`src/rtl/risc_datapath.sv`:
```
// Datapath for the 8-bit accumulator CPU: PC, IR, AC, ALU, address mux and write-data drive.
// The phase controller drives the strobes; opcode and is_zero feed back to it.
module risc_datapath #(
    parameter int DATA_W = 8,
    parameter int OP_W   = 3,
    parameter int ADDR_W = 5
) (
    input  logic              clk,
    input  logic              rst,
    input  logic              sel,
    input  logic              ld_ir,
    input  logic              inc_pc,
    input  logic              ld_pc,
    input  logic              ld_ac,
    input  logic              data_e,
    input  logic              halt,
    input  logic [DATA_W-1:0] mem_rdata,
    output logic [ADDR_W-1:0] mem_addr,
    output logic [DATA_W-1:0] mem_wdata,
    output logic              mem_wdata_oe,
    output logic [OP_W-1:0]   opcode,
    output logic              is_zero,
    output logic              carry,
    output logic              halted
);

    localparam logic [OP_W-1:0] OP_ADD = OP_W'(3'b010);
    localparam logic [OP_W-1:0] OP_AND = OP_W'(3'b011);
    localparam logic [OP_W-1:0] OP_XOR = OP_W'(3'b100);
    localparam logic [OP_W-1:0] OP_LDA = OP_W'(3'b101);

    logic [ADDR_W-1:0] pc;
    logic [DATA_W-1:0] ir;
    logic [DATA_W-1:0] ac;
    logic [DATA_W-1:0] alu_res;
    logic [DATA_W:0]   sum;

    assign opcode       = ir[DATA_W-1 -: OP_W];
    assign mem_addr     = sel ? pc : ir[ADDR_W-1:0];
    assign is_zero      = (ac == '0);
    assign mem_wdata    = ac;
    assign mem_wdata_oe = data_e & ~halted;

    assign sum = {1'b0, ac} + {1'b0, mem_rdata};

    // HLT, SKZ, STO and JMP pass the accumulator through unchanged
    always_comb begin
        alu_res = ac;
        case (opcode)
            OP_ADD:  alu_res = sum[DATA_W-1:0];
            OP_AND:  alu_res = ac & mem_rdata;
            OP_XOR:  alu_res = ac ^ mem_rdata;
            OP_LDA:  alu_res = mem_rdata;
            default: alu_res = ac;
        endcase
    end

    // Strobes in the halt cycle still land; the freeze starts the cycle after
    always_ff @(posedge clk or negedge rst) begin
        if (!rst) begin
            pc     <= '0;
            ir     <= '0;
            ac     <= '0;
            carry  <= 1'b0;
            halted <= 1'b0;
        end else if (!halted) begin
            if (ld_ir)
                ir <= mem_rdata;
            if (ld_pc)
                pc <= ir[ADDR_W-1:0];
            else if (inc_pc)
                pc <= pc + ADDR_W'(1);
            if (ld_ac) begin
                ac <= alu_res;
                if (opcode == OP_ADD)
                    carry <= sum[DATA_W];
            end
            if (halt)
                halted <= 1'b1;
        end
    end

endmodule

```
`config.mk`:
```
export PLATFORM = ihp-sg13g2
export DESIGN_NAME = risc_datapath
export DESIGN_NICKNAME = d
export VERILOG_FILES = /design/src/rtl/risc_datapath.sv
export SDC_FILE = /design/constraint.sdc
export NUM_CORES = 1
export LEC_CHECK = 0
export BUFFER_PORTS_ARGS = -buffer_cell sg13g2_buf_2
export CORE_MARGIN = 22
export CORE_UTILIZATION = 46
export DETAILED_ROUTE_END_ITERATION = 10
export PLACE_DENSITY = 0.66
export SKIP_CTS_REPAIR_TIMING = 1
export SYNTH_ARGS = -nofsm -noshare
export SYNTH_HDL_FRONTEND = slang
export SYNTH_SLANG_ARGS = --single-unit
```
`constraint.sdc`:
```
create_clock -name clk -period 2.6 [get_ports clk]
set_input_delay 0.13 -clock clk [delete_from_list [all_inputs] [get_ports clk]]
set_output_delay 0.13 -clock clk [all_outputs]
set_load 0.005 [all_outputs]
```
## Word-level counts from Yosys, hierarchy flattened

Index checks and enable logic that the tools add are counted.

| word-level totals | value |
|---|---|
| word-level logic and storage cells | 28 |
| register bits | 23 |
| output and inout port bits | 20 |
| input port bits | 17 |

| cells by class | value |
|---|---|
| bitwise logic cells | 4 |
| muxes and demuxes | 6 |
| equal/unequal tests | 4 |
| reduce and logical (&&, ||, !) cells | 7 |
| $add $sub $neg | 2 |

Operators with widths:

| cell | count |
|---|---|
| one-hot mux 8 bit (4 select lines) | 1 |
| two-way mux 5 bit | 3 |
| adder 8 x 8 -> 9 bit | 1 |
| AND 8 bit | 1 |
| logical NOT 8 bit | 1 |
| bitwise XOR 8 bit | 1 |
| equality test 3 x 2 -> 1 bit (second input constant) | 2 |
| equality test 3 bit (second input constant) | 2 |
| AND reduction 3 bit | 2 |
| adder 5 x 1 -> 5 bit (second input constant) | 1 |
| AND reduction 2 bit | 2 |
| nonzero test 4 bit | 1 |
| two-way mux 1 bit | 2 |
| nonzero test 2 bit | 1 |
| AND 1 bit | 1 |
| inverter 1 bit | 1 |

## Longest topological paths before layout

Gate-level depths: netlist (run 1).

| logic depth | value |
|---|---|
| word-level depth | 3 |
| mapped depth | 7 |
| depth with buffers taken out | 6 |

## Worst setup path before layout (run 1)

OpenSTA, ideal clock, no wires.

| path | value |
|---|---|
| path type | register to register |
| start | register ac[0] (netlist: mem_wdata[0]) |
| end | register ac[5] (netlist: mem_wdata[5]) |
| period minus slack after synthesis | 1203 ps |
| data required time | 2471 ps |
| path buffers | 1 |
| arrival time | 1074 ps |
| slack | 1397 ps |
| stages on the path, launching flop included | 8 |
| library setup time | 129 ps |
| path through | dfrbpq_1 a21o_2 a21oi_2 a221oi_1 buf_4 mux2_2 and4_1 nor3_1 |

| on the way | value |
|---|---|
| cells in the longest elaborated chain, start to end | 2 |

Ends and longest elaborated chain:

| item | line | RTL |
|---|---|---|
| from (decl) | 34 | `logic [DATA_W-1:0] ac;` |
| from (signal assigned) | 74 | `ac <= alu_res;` |
| adder 8 x 8 -> 9 bit | 44 | `assign sum = {1'b0, ac} + {1'b0, mem_rdata};` |
| one-hot mux 8 bit (4 select lines) | 49 | `case (opcode)` |

No other way between the ends.
A chain may end at the register's enable or synchronous reset.

## Worst setup path after layout (run 1)

| path | value |
|---|---|
| start | register ac[1] (netlist: mem_wdata[1]) |
| end | register ac[5] (netlist: mem_wdata[5]) |

The elaborated chain is that of the path after synthesis.

==> reports/results.ini, run 1 <==
[setup_path]
r2r-end = mem_wdata[5]
crit_chain = buf_1 -> and3_1 -> a21oi_2 -> a221oi_1 -> mux2_2 -> and4_1 -> nor3_1
required_ns = 2.67
cp_num_buf_inv = 1
critPathLaunchType = flop
r2r_cells = 7
reg2reg_slack_ns = 0.93
endpoint_kind = flop
crit_path_start = mem_wdata[1]
arrival_ns = 1.73
crit_path_end = mem_wdata[5]
path_delay_family = compound AO/OA/AOI/OAI gates
crit_path_max_incr_delay_ns = 0.51
slowest_stage = a221oi_1
path_max_fanout = 7
path_class = reg2reg
cp.depth = 7
r2r_start = mem_wdata[1]

[drt]
route.detailed.drc = 0
drt-pass1-iter-count = 4
wirelength_microns = 7400
num_vias = 1998
postRouteAntennaNets = 0
via_per_inst = 6.51
post_drt_wl_per_cell_microns = 24.1
first_iter_violations = 125

[timing]
drv_fanout = 0
fin_worst_skew_ns = 0.00601
grt_setup_unrepaired = no
fin_tns_setup_ns = 0
relSlewSlack_pct = 76.4
setup_slack_ns = 0.933
drv_slew = 0
hold_viol = 0
fin_crit_sh_pct = 64.1
fmax_mhz = 600
worst_pin_slew_ns = 0.592
final-setup-viol-count = 0
fin_crit_ns = 1.67

[cells_and_area]
finish.instance_area_sq_um = 3800
area_growth_pct = 11.7
final_core_util_pct = 53.3
n_antenna_cell = 0
finish.net_count = 325
drive_above_1_share_pct = 16.6

[cts]
htreeDepth = 2
clk_pin_slew_ns = 0.05
cts_tree = built
root_buffer = buf_4
clk_latency_ns = 0.19
clk_path_buf_depth = 2
cts_made_buffers = 5
cts_sinks = 23

[place]
gp_congestion = 0.517
place_area_sq_um = 3730
numPortBuffers = 36
dpl.hpwl_microns = 5930
post-place-ws_ns = 0.945

[power_and_ir_drop]
switchingPower_mw = 0.158
pwr-share-comb_pct = 15.3
p_leak_nw = 222
power_density_nw_per_um2 = 201
irDropWorstVdd_mv = 1.79
p_sw_share_pct = 20.7
pwr-share-clk_pct = 19.6
p_int_mw = 0.606
p_seq_share_pct = 65.1

[yosys]
yosysUniqueCellTypes = 34
syn_area_sq_um = 3410
synth_area_leaders = dfrbpq_1, o21ai_1, a21oi_1
netlist_instances = 262
netlist_top_cells_count = o21ai_1, a21oi_1, nand2_1
ys_ff_latch = 23
synth_top_area_share_pct = 33.1
synth_top_area_cell = dfrbpq_1
synth_warnings = 1
ys.flop_type = dfrbpq_1
syn_avg_cell_area_sq_um = 13.0
ys_seq_area_share_pct = 33.1
post-synth-top-count-cell = o21ai_1
synth_nets = 279

[die]
core_sq_um = 7150
dieArea_sq_um = 16900
tapCellCount = 0
die_w_microns = 130
placementRows = 22
start_util_pct = 47.7
num_io_pins = 37
die_h_microns = 130

[run]
maxCapViolations = 0

[grt]
grt-ovfl-total = 0
grt_pass1_vias = 1906
grt_max_degree = 9
track_usage_pct = 6.10
antenna_found_initial = 0
grt_first_pass_wirelength_microns = 11900

[run_status]
outcome = completed

[worst_hold_path]
hold_class = in2reg

[cell type report]
cell class | instances | area [sq um]
fill | 440 | 3340
multi-input combinational | 207 | 2050
sequential | 23 | 1130
timing repair buffer | 55 | 464
inverter | 16 | 87.1
clock buffer | 5 | 72.6
clock inverter | 1 | 5.44
[through the flow]
| step | std cells | power, mW | hold WS (ns) |
|---|---|---|---|
| 6_report | 307 | 0.764 | 0.106 |
| 4_1_cts | 307 | 0.772 | 0.0987 |
| 3_3_place_gp | 301 | 0.619 | 0.280 |
| 3_5_place_dp | 301 | 0.620 | 0.291 |
| 2_1_floorplan | 262 | 0.575 | 0.227 |
| 5_1_grt | 307 | 0.800 | 0.0903 |
[state kept, by name (all words and copies together) (netlist names)]
| signal | count |
|---|---|
| pc | 5 |
| halted | 1 |
| ir | 8 |
| mem_wdata | 8 |
| carry | 1 |
[power groups by stage]
stage / Sequential, mW / Clock (mW) / Combinational, mW
after floorplan: 0.499 / 0 / 0.0766
after global placement: 0.503 / 0 / 0.116
after detailed placement: 0.503 / 0 / 0.117
after CTS: 0.498 / 0.157 / 0.117
after global routing: 0.499 / 0.172 / 0.129
final: 0.497 / 0.150 / 0.117
[logic make-up (layout without fill, tap and decap cells)]
kind of cell	Yosys count	in the layout	share of synthesized area (%)
compound gates	90	90	25.9
xor+xnor	3	3	1.28
buf+inv	32	77	6.77
flops	23	23	33.1
mux	9	9	4.85
simple gates	105	105	28.1
[worst reg2reg max path: cells and delay by family (launching register included)]
kind,cells,stage delay [ns]
AO/OA/AOI/OAI,2,0.56
AND/OR/NAND/NOR,3,0.36
buffers and inverters,1,0.14
flip-flops,1,0.20
multiplexers,1,0.29
[layer usage]
layer   wire length [microns]  vias to the layer above  track usage [%]  part of all wire (%)
Metal4                    277                        0                0                   3.7
Metal5                      0                        -                0                     0
Metal2                   3840                      895             15.7                    52
Metal3                   3280                       59             9.49                    44
Metal1                      -                     1044                -                     -
[placed cells by master, fill, tap and decap left out, types with 5 or more instances in the layout]
cell,instances
o21ai_1,41
buf_2,36
a21oi_1,31
nand2_1,29
dfrbpq_1,23
buf_1,19
inv_1,17
nor3_1,17
nor2_1,15
nand3_1,9
mux2_1,8
a22oi_1,7
a221oi_1,5
buf_4,5
[how the worst min path moves through the flow]
| stage | from | endpoint | slack [ns] | cells after the start |
|---|---|---|---|---|
| finish | halt | halted | 0.11 | 2 |
| global route | halt | halted | 0.09 | 2 |
| CTS | halt | halted | 0.1 | 2 |
| detailed placement | carry | carry | 0.29 | 2 |
| global placement | carry | carry | 0.28 | 2 |
| floorplan | rst | carry | 0.23 | 0 |
Power figures use the tool's default switching activity.
==> run 2: changes to the inputs <==
ABC_AREA = 1   (was default)
PLACE_DENSITY = 0.71   (was 0.66)
clock period = 1.3 ns   (was 2.6 ns; I/O delays follow)
==> reports/results.ini, run 2 <==
[place]
gp_congestion = 0.500  ; was 0.517
numPortBuffers = 36  ; unchanged
dpl.hpwl_microns = 4460  ; was 5930 microns
place_area_sq_um = 3040  ; was 3730 sq um

[grt]
grt_first_pass_wirelength_microns = 8730  ; was 11,900 microns
grt_pass1_vias = 1443  ; was 1,906
antenna_found_initial = 0  ; unchanged
grt-ovfl-total = 0  ; unchanged
grt_max_degree = 9  ; unchanged
track_usage_pct = 5.51  ; was 6.10%

[yosys]
synth_warnings = 1  ; unchanged
post-synth-top-count-cell = inv_1  ; was o21ai_1
ys_seq_area_share_pct = 42.1  ; was 33.1%
synth_area_leaders = dfrbpq_1, nand2_1, inv_1  ; was dfrbpq_1, o21ai_1, a21oi_1
netlist_top_cells_count = inv_1, nand2_1, dfrbpq_1, nor2_1, o21ai_1  ; was o21ai_1, a21oi_1, nand2_1
synth_top_area_cell = dfrbpq_1  ; unchanged
ys.flop_type = dfrbpq_1  ; unchanged
synth_nets = 226  ; was 279
ys_ff_latch = 23  ; unchanged
synth_top_area_share_pct = 42.1  ; was 33.1%
yosysUniqueCellTypes = 21  ; was 34
netlist_instances = 209  ; was 262
syn_area_sq_um = 2680  ; was 3410 sq um
syn_avg_cell_area_sq_um = 12.8  ; was 13.0 sq um

[timing]
fin_crit_sh_pct = 93.5  ; was 64.1%
drv_slew = 0  ; unchanged
fmax_mhz = 823  ; was 600 MHz
fin_tns_setup_ns = 0  ; unchanged
hold_viol = 0  ; unchanged
worst_pin_slew_ns = 0.240  ; was 0.592 ns
fin_crit_ns = 1.22  ; was 1.67 ns
grt_setup_unrepaired = no  ; unchanged
drv_fanout = 0  ; unchanged
fin_hold_ws_ns = 0.0309  ; was 0.106 ns
fin_worst_skew_ns = 0.00657  ; was 0.00601 ns
relSlewSlack_pct = 90.4  ; was 76.4%
final-setup-viol-count = 0  ; unchanged

[setup_path]
crit_path_max_incr_delay_ns = 0.19  ; was 0.51 ns
crit_chain = nand2_2 -> o21ai_1 -> nand2_1 -> nand2_2 -> nand2_2 -> nand3_1 -> nand3_1 -> nand2_2 -> nand2_2 -> nand2_1 -> nand3_1 -> a21oi_1  ; was buf_1 -> and3_1 -> a21oi_2 -> a221oi_1 -> mux2_2 -> and4_1 -> nor3_1
path_class = reg2reg  ; unchanged
endpoint_kind = flop  ; unchanged
slowest_stage = dfrbpq_1  ; was a221oi_1
arrival_ns = 1.29  ; was 1.73 ns
critPathLaunchType = flop  ; unchanged
cpMostUsedCell = nand2_2
required_ns = 1.38  ; was 2.67 ns
path_max_fanout = 3  ; was 7
crit_path_start = mem_wdata[0]  ; was mem_wdata[1]
r2r_start = mem_wdata[0]  ; was mem_wdata[1]

[cts]
htreeDepth = 2  ; unchanged
root_buffer = buf_4  ; unchanged
clk_pin_slew_ns = 0.05  ; about the same
cts_tree = built  ; unchanged
clk_latency_ns = 0.20  ; was 0.19 ns
clk_path_buf_depth = 2  ; unchanged
cts_sinks = 23  ; unchanged
cts_made_buffers = 5  ; unchanged

[die]
num_io_pins = 37  ; unchanged
tapCellCount = 0  ; unchanged
core_sq_um = 5450  ; was 7150 sq um
start_util_pct = 49.1  ; was 47.7%
dieArea_sq_um = 14500  ; was 16,900 sq um
die_h_microns = 120  ; was 130 microns
die_w_microns = 120  ; was 130 microns
placementRows = 19  ; was 22

[run]
maxCapViolations = 0  ; unchanged

[drt]
post_drt_wl_per_cell_microns = 21.7  ; was 24.1 microns
num_vias = 1531  ; was 1,998
first_iter_violations = 105  ; was 125
drt-pass1-iter-count = 4  ; unchanged
route.detailed.drc = 0  ; unchanged
via_per_inst = 5.89  ; was 6.51
postRouteAntennaNets = 0  ; unchanged
wirelength_microns = 5650  ; was 7400 microns

[cells_and_area]
final_common_cell = inv_1  ; was o21ai_1
drive_above_1_share_pct = 20.0  ; was 16.6%
layout_common_cells = inv_1, buf_2, nand2_1  ; was o21ai_1, buf_2, a21oi_1
n_antenna_cell = 0  ; unchanged
finish.net_count = 278  ; was 325
finish.instance_area_sq_um = 3160  ; was 3800 sq um
final_core_util_pct = 57.9  ; was 53.3%
fill_cells = 319  ; was 440
area_growth_pct = 17.9  ; was 11.7%

[power_and_ir_drop]
power_mw = 1.29  ; was 0.764 mW
irDropWorstVdd_mv = 2.70  ; was 1.79 mV
p_sw_share_pct = 16.4  ; was 20.7%
switchingPower_mw = 0.211  ; was 0.158 mW
p_leak_nw = 155  ; was 222 nW
p_int_mw = 1.07  ; was 0.606 mW
power_density_nw_per_um2 = 407  ; was 201 nW/um^2
pwr-share-comb_pct = 6.6  ; was 15.3%
p_seq_share_pct = 69.7  ; was 65.1%
pwr-share-clk_pct = 23.8  ; was 19.6%

[worst_hold_path]
worstHoldStart = halt  ; unchanged
hold_class = in2reg  ; unchanged

[run_status]
outcome = completed  ; unchanged

## run 2: layer usage
layer   wire length (microns)  up-vias  global-route usage, %  part of all wire, %
Metal3                   2530       47                   8.96                   45
Metal1                      -      808                      -                    -
Metal4                    250        0                      0                  4.4
Metal2                   2860      676                   13.7                   51
Metal5                      0        -                      0                    0
## run 2: final timing paths
kind	end	slack (ns)	cells past startpoint
max in group asynchronous	pc[4]	0.90	2
min in group asynchronous	mem_wdata[6]	0.09	1
min	halted	0.03	2
min reg2reg	carry	0.29	2
max	mem_wdata[7]	0.08	12
max reg2reg	mem_wdata[7]	0.08	12
## run 2: cell type report
cell class	count	area, sq um	area share [%]
clock inverter	1	5.44	0.173
sequential	23	1130	35.8
inverter	41	223	7.07
clock buffer	5	72.6	2.30
multi-input combinational	140	1290	41.0
timing repair buffer	50	430	13.6
## run 2: cell families (layout without fill, tap and decap cells)
family                    count (synthesis)  in the layout  share of synthesized area [%]
and+or+nand+nor                          81             81                           24.2
AOI/OAI and AO/OA                        52             52                           19.6
buffers and inverters                    46             97                           9.70
DFF                                      23             23                           42.1
muxes                                     4              4                           2.71
xor gates and xnor gates                  3              3                           1.63
## run 2: power by group through the flow
stage	combinational [mW]	sequential, mW	clock [mW]
floorplan	0.0361	0.907	0
detailed placement	0.0817	0.907	0
global route	0.0947	0.894	0.341
finish	0.0842	0.896	0.305
global placement	0.0809	0.907	0
CTS	0.0819	0.895	0.314
## run 2: worst max-delay path: cells and delay by family, from the launching register on
family | cells | cell delay, ns
DFF | 1 | 0.19
AOI/OAI and AO/OA | 2 | 0.22
and+or+nand+nor | 10 | 0.67
## run 2: metrics by stage
stage          setup slack [ns]  cells
6_report                 0.0845    260
4_1_cts                  0.0842    256
5_1_grt                 0.00360    260
3_3_place_gp              0.118    250
2_1_floorplan             0.168    209
3_5_place_dp             0.0950    250
==> run 3: changes to the inputs <==
MAX_ROUTING_LAYER = Metal4   (was default)
==> reports/results.ini, run 3 (same netlist as run 2, synthesis figures left out) <==
[drt]
post_drt_wl_per_cell_microns = 21.6  ; was 21.7 microns
num_vias = 1518  ; was 1,531
drt-pass1-iter-count = 4  ; unchanged
wirelength_microns = 5630  ; was 5650 microns
first_iter_violations = 85  ; was 105
via_per_inst = 5.84  ; was 5.89
postRouteAntennaNets = 0  ; unchanged
route.detailed.drc = 0  ; unchanged

[power_and_ir_drop]
power_density_nw_per_um2 = 407  ; about the same
irDropWorstVdd_mv = 2.70  ; about the same
p_leak_nw = 155  ; unchanged

[setup_path]
arrival_ns = 1.30  ; was 1.29 ns
endpoint_kind = flop  ; unchanged
required_ns = 1.38  ; about the same
critPathLaunchType = flop  ; unchanged
path_class = reg2reg  ; unchanged
path_max_fanout = 3  ; unchanged

[die]
num_io_pins = 37  ; unchanged
die_h_microns = 120  ; unchanged
dieArea_sq_um = 14500  ; unchanged
die_w_microns = 120  ; unchanged
placementRows = 19  ; unchanged
tapCellCount = 0  ; unchanged
core_sq_um = 5450  ; unchanged
start_util_pct = 49.1  ; unchanged

[cts]
cts_tree = built  ; unchanged
clk_latency_ns = 0.20  ; about the same
root_buffer = buf_4  ; unchanged
clk_path_buf_depth = 2  ; unchanged
clk_pin_slew_ns = 0.05  ; about the same
htreeDepth = 2  ; unchanged
cts_made_buffers = 5  ; unchanged
cts_sinks = 23  ; unchanged

[grt]
antenna_found_initial = 0  ; unchanged
grt-ovfl-total = 0  ; unchanged
grt_pass1_vias = 1460  ; was 1,443
grt_first_pass_wirelength_microns = 8760  ; was 8730 microns
track_usage_pct = 7.69  ; was 5.51%
grt_max_degree = 9  ; unchanged

[cells_and_area]
finish.net_count = 278  ; unchanged
drive_above_1_share_pct = 20.0  ; unchanged
area_growth_pct = 17.9  ; unchanged
n_antenna_cell = 0  ; unchanged
layout_common_cells = inv_1, buf_2, nand2_1  ; unchanged
final_common_cell = inv_1  ; unchanged
fin_cells = 260  ; unchanged

[timing]
relSlewSlack_pct = 90.7  ; was 90.4%
grt_setup_unrepaired = no  ; unchanged
hold_viol = 0  ; unchanged
fin_tns_setup_ns = 0  ; unchanged
drv_fanout = 0  ; unchanged
fmax_mhz = 820  ; was 823 MHz
worst_pin_slew_ns = 0.234  ; was 0.240 ns
final-setup-viol-count = 0  ; unchanged
fin_worst_skew_ns = 0.00661  ; was 0.00657 ns
fin_crit_sh_pct = 93.8  ; was 93.5%
fin_crit_ns = 1.22  ; about the same
drv_slew = 0  ; unchanged

[place]
numPortBuffers = 36  ; unchanged
dpl.hpwl_microns = 4460  ; unchanged
post-place-cells = 250  ; unchanged
gp_congestion = 0.617  ; was 0.500

[worst_hold_path]
hold_class = in2reg  ; unchanged

[run_status]
outcome = completed  ; unchanged

[run]
maxCapViolations = 0  ; unchanged

-- run 3: cell counts in the layout (fill, tap and decap cells not counted) --
Identical to the previous run, type by type.
-- run 3: cell type report --
type                    instances  area, sq um
clock buffers                   5         72.6
clock inverters                 1         5.44
multi-input cells             140         1290
flip-flops and latches         23         1130
inverters                      41          223
repair buffers                 50          430
fillers                       319         2290
-- run 3: path summary, 6_finish.rpt --
| kind | startpoint | endpoint | slack [ns] | depth (start not counted) |
|---|---|---|---|---|
| min reg2reg | carry | carry | 0.29 | 2 |
| max | mem_wdata[0] | mem_wdata[7] | 0.08 | 12 |
| max reg2reg | mem_wdata[0] | mem_wdata[7] | 0.08 | 12 |
| max in group asynchronous | rst | ir[7] | 0.90 | 2 |
| min in group asynchronous | rst | mem_wdata[6] | 0.09 | 1 |
| min | halt | halted | 0.03 | 2 |
-- run 3: per-stage QoR --
| step | worst slack [ns] | utilization, % | hold slack [ns] | cell area [sq um] | power, mW |
|---|---|---|---|---|---|
| 6_report | 0.0809 | 57.9 | 0.0306 | 3160 | 1.29 |
| 2_1_floorplan | 0.168 | - | 0.162 | 2680 | 0.943 |
| 3_5_place_dp | 0.0950 | 55.8 | 0.230 | 3040 | 0.988 |
| 4_1_cts | 0.0842 | 57.3 | 0.0267 | 3120 | 1.29 |
| 5_1_grt | 0.00243 | 57.9 | 0.0232 | 3160 | 1.33 |
| 3_3_place_gp | 0.118 | 55.8 | 0.230 | 3040 | 0.987 |
-- run 3: where the power goes --
group          total [mW]  internal (mW)  switching (mW)
registers           0.896          0.896               0
logic              0.0844         0.0339          0.0505
clock network       0.305          0.144           0.161
-- run 3: worst max-delay path: stages (launching register included) --
cell and delay (ns):
dfrbpq_1 0.19, nand2_2 0.06, o21ai_1 0.16, nand2_1 0.09, nand2_2 0.05, nand2_2 0.05, nand3_1 0.06, nand3_1 0.14
nand2_2 0.07, nand2_2 0.04, nand2_1 0.04, nand3_1 0.07, a21oi_1 0.07
-- run 3: layer usage --
metal   wire, microns  GRT usage, %  vias to the layer above
Metal3           2540          9.06                       32
Metal5              0             -                        -
Metal4            154             0                        0
Metal1              -             -                      810
Metal2           2930          13.6                      676
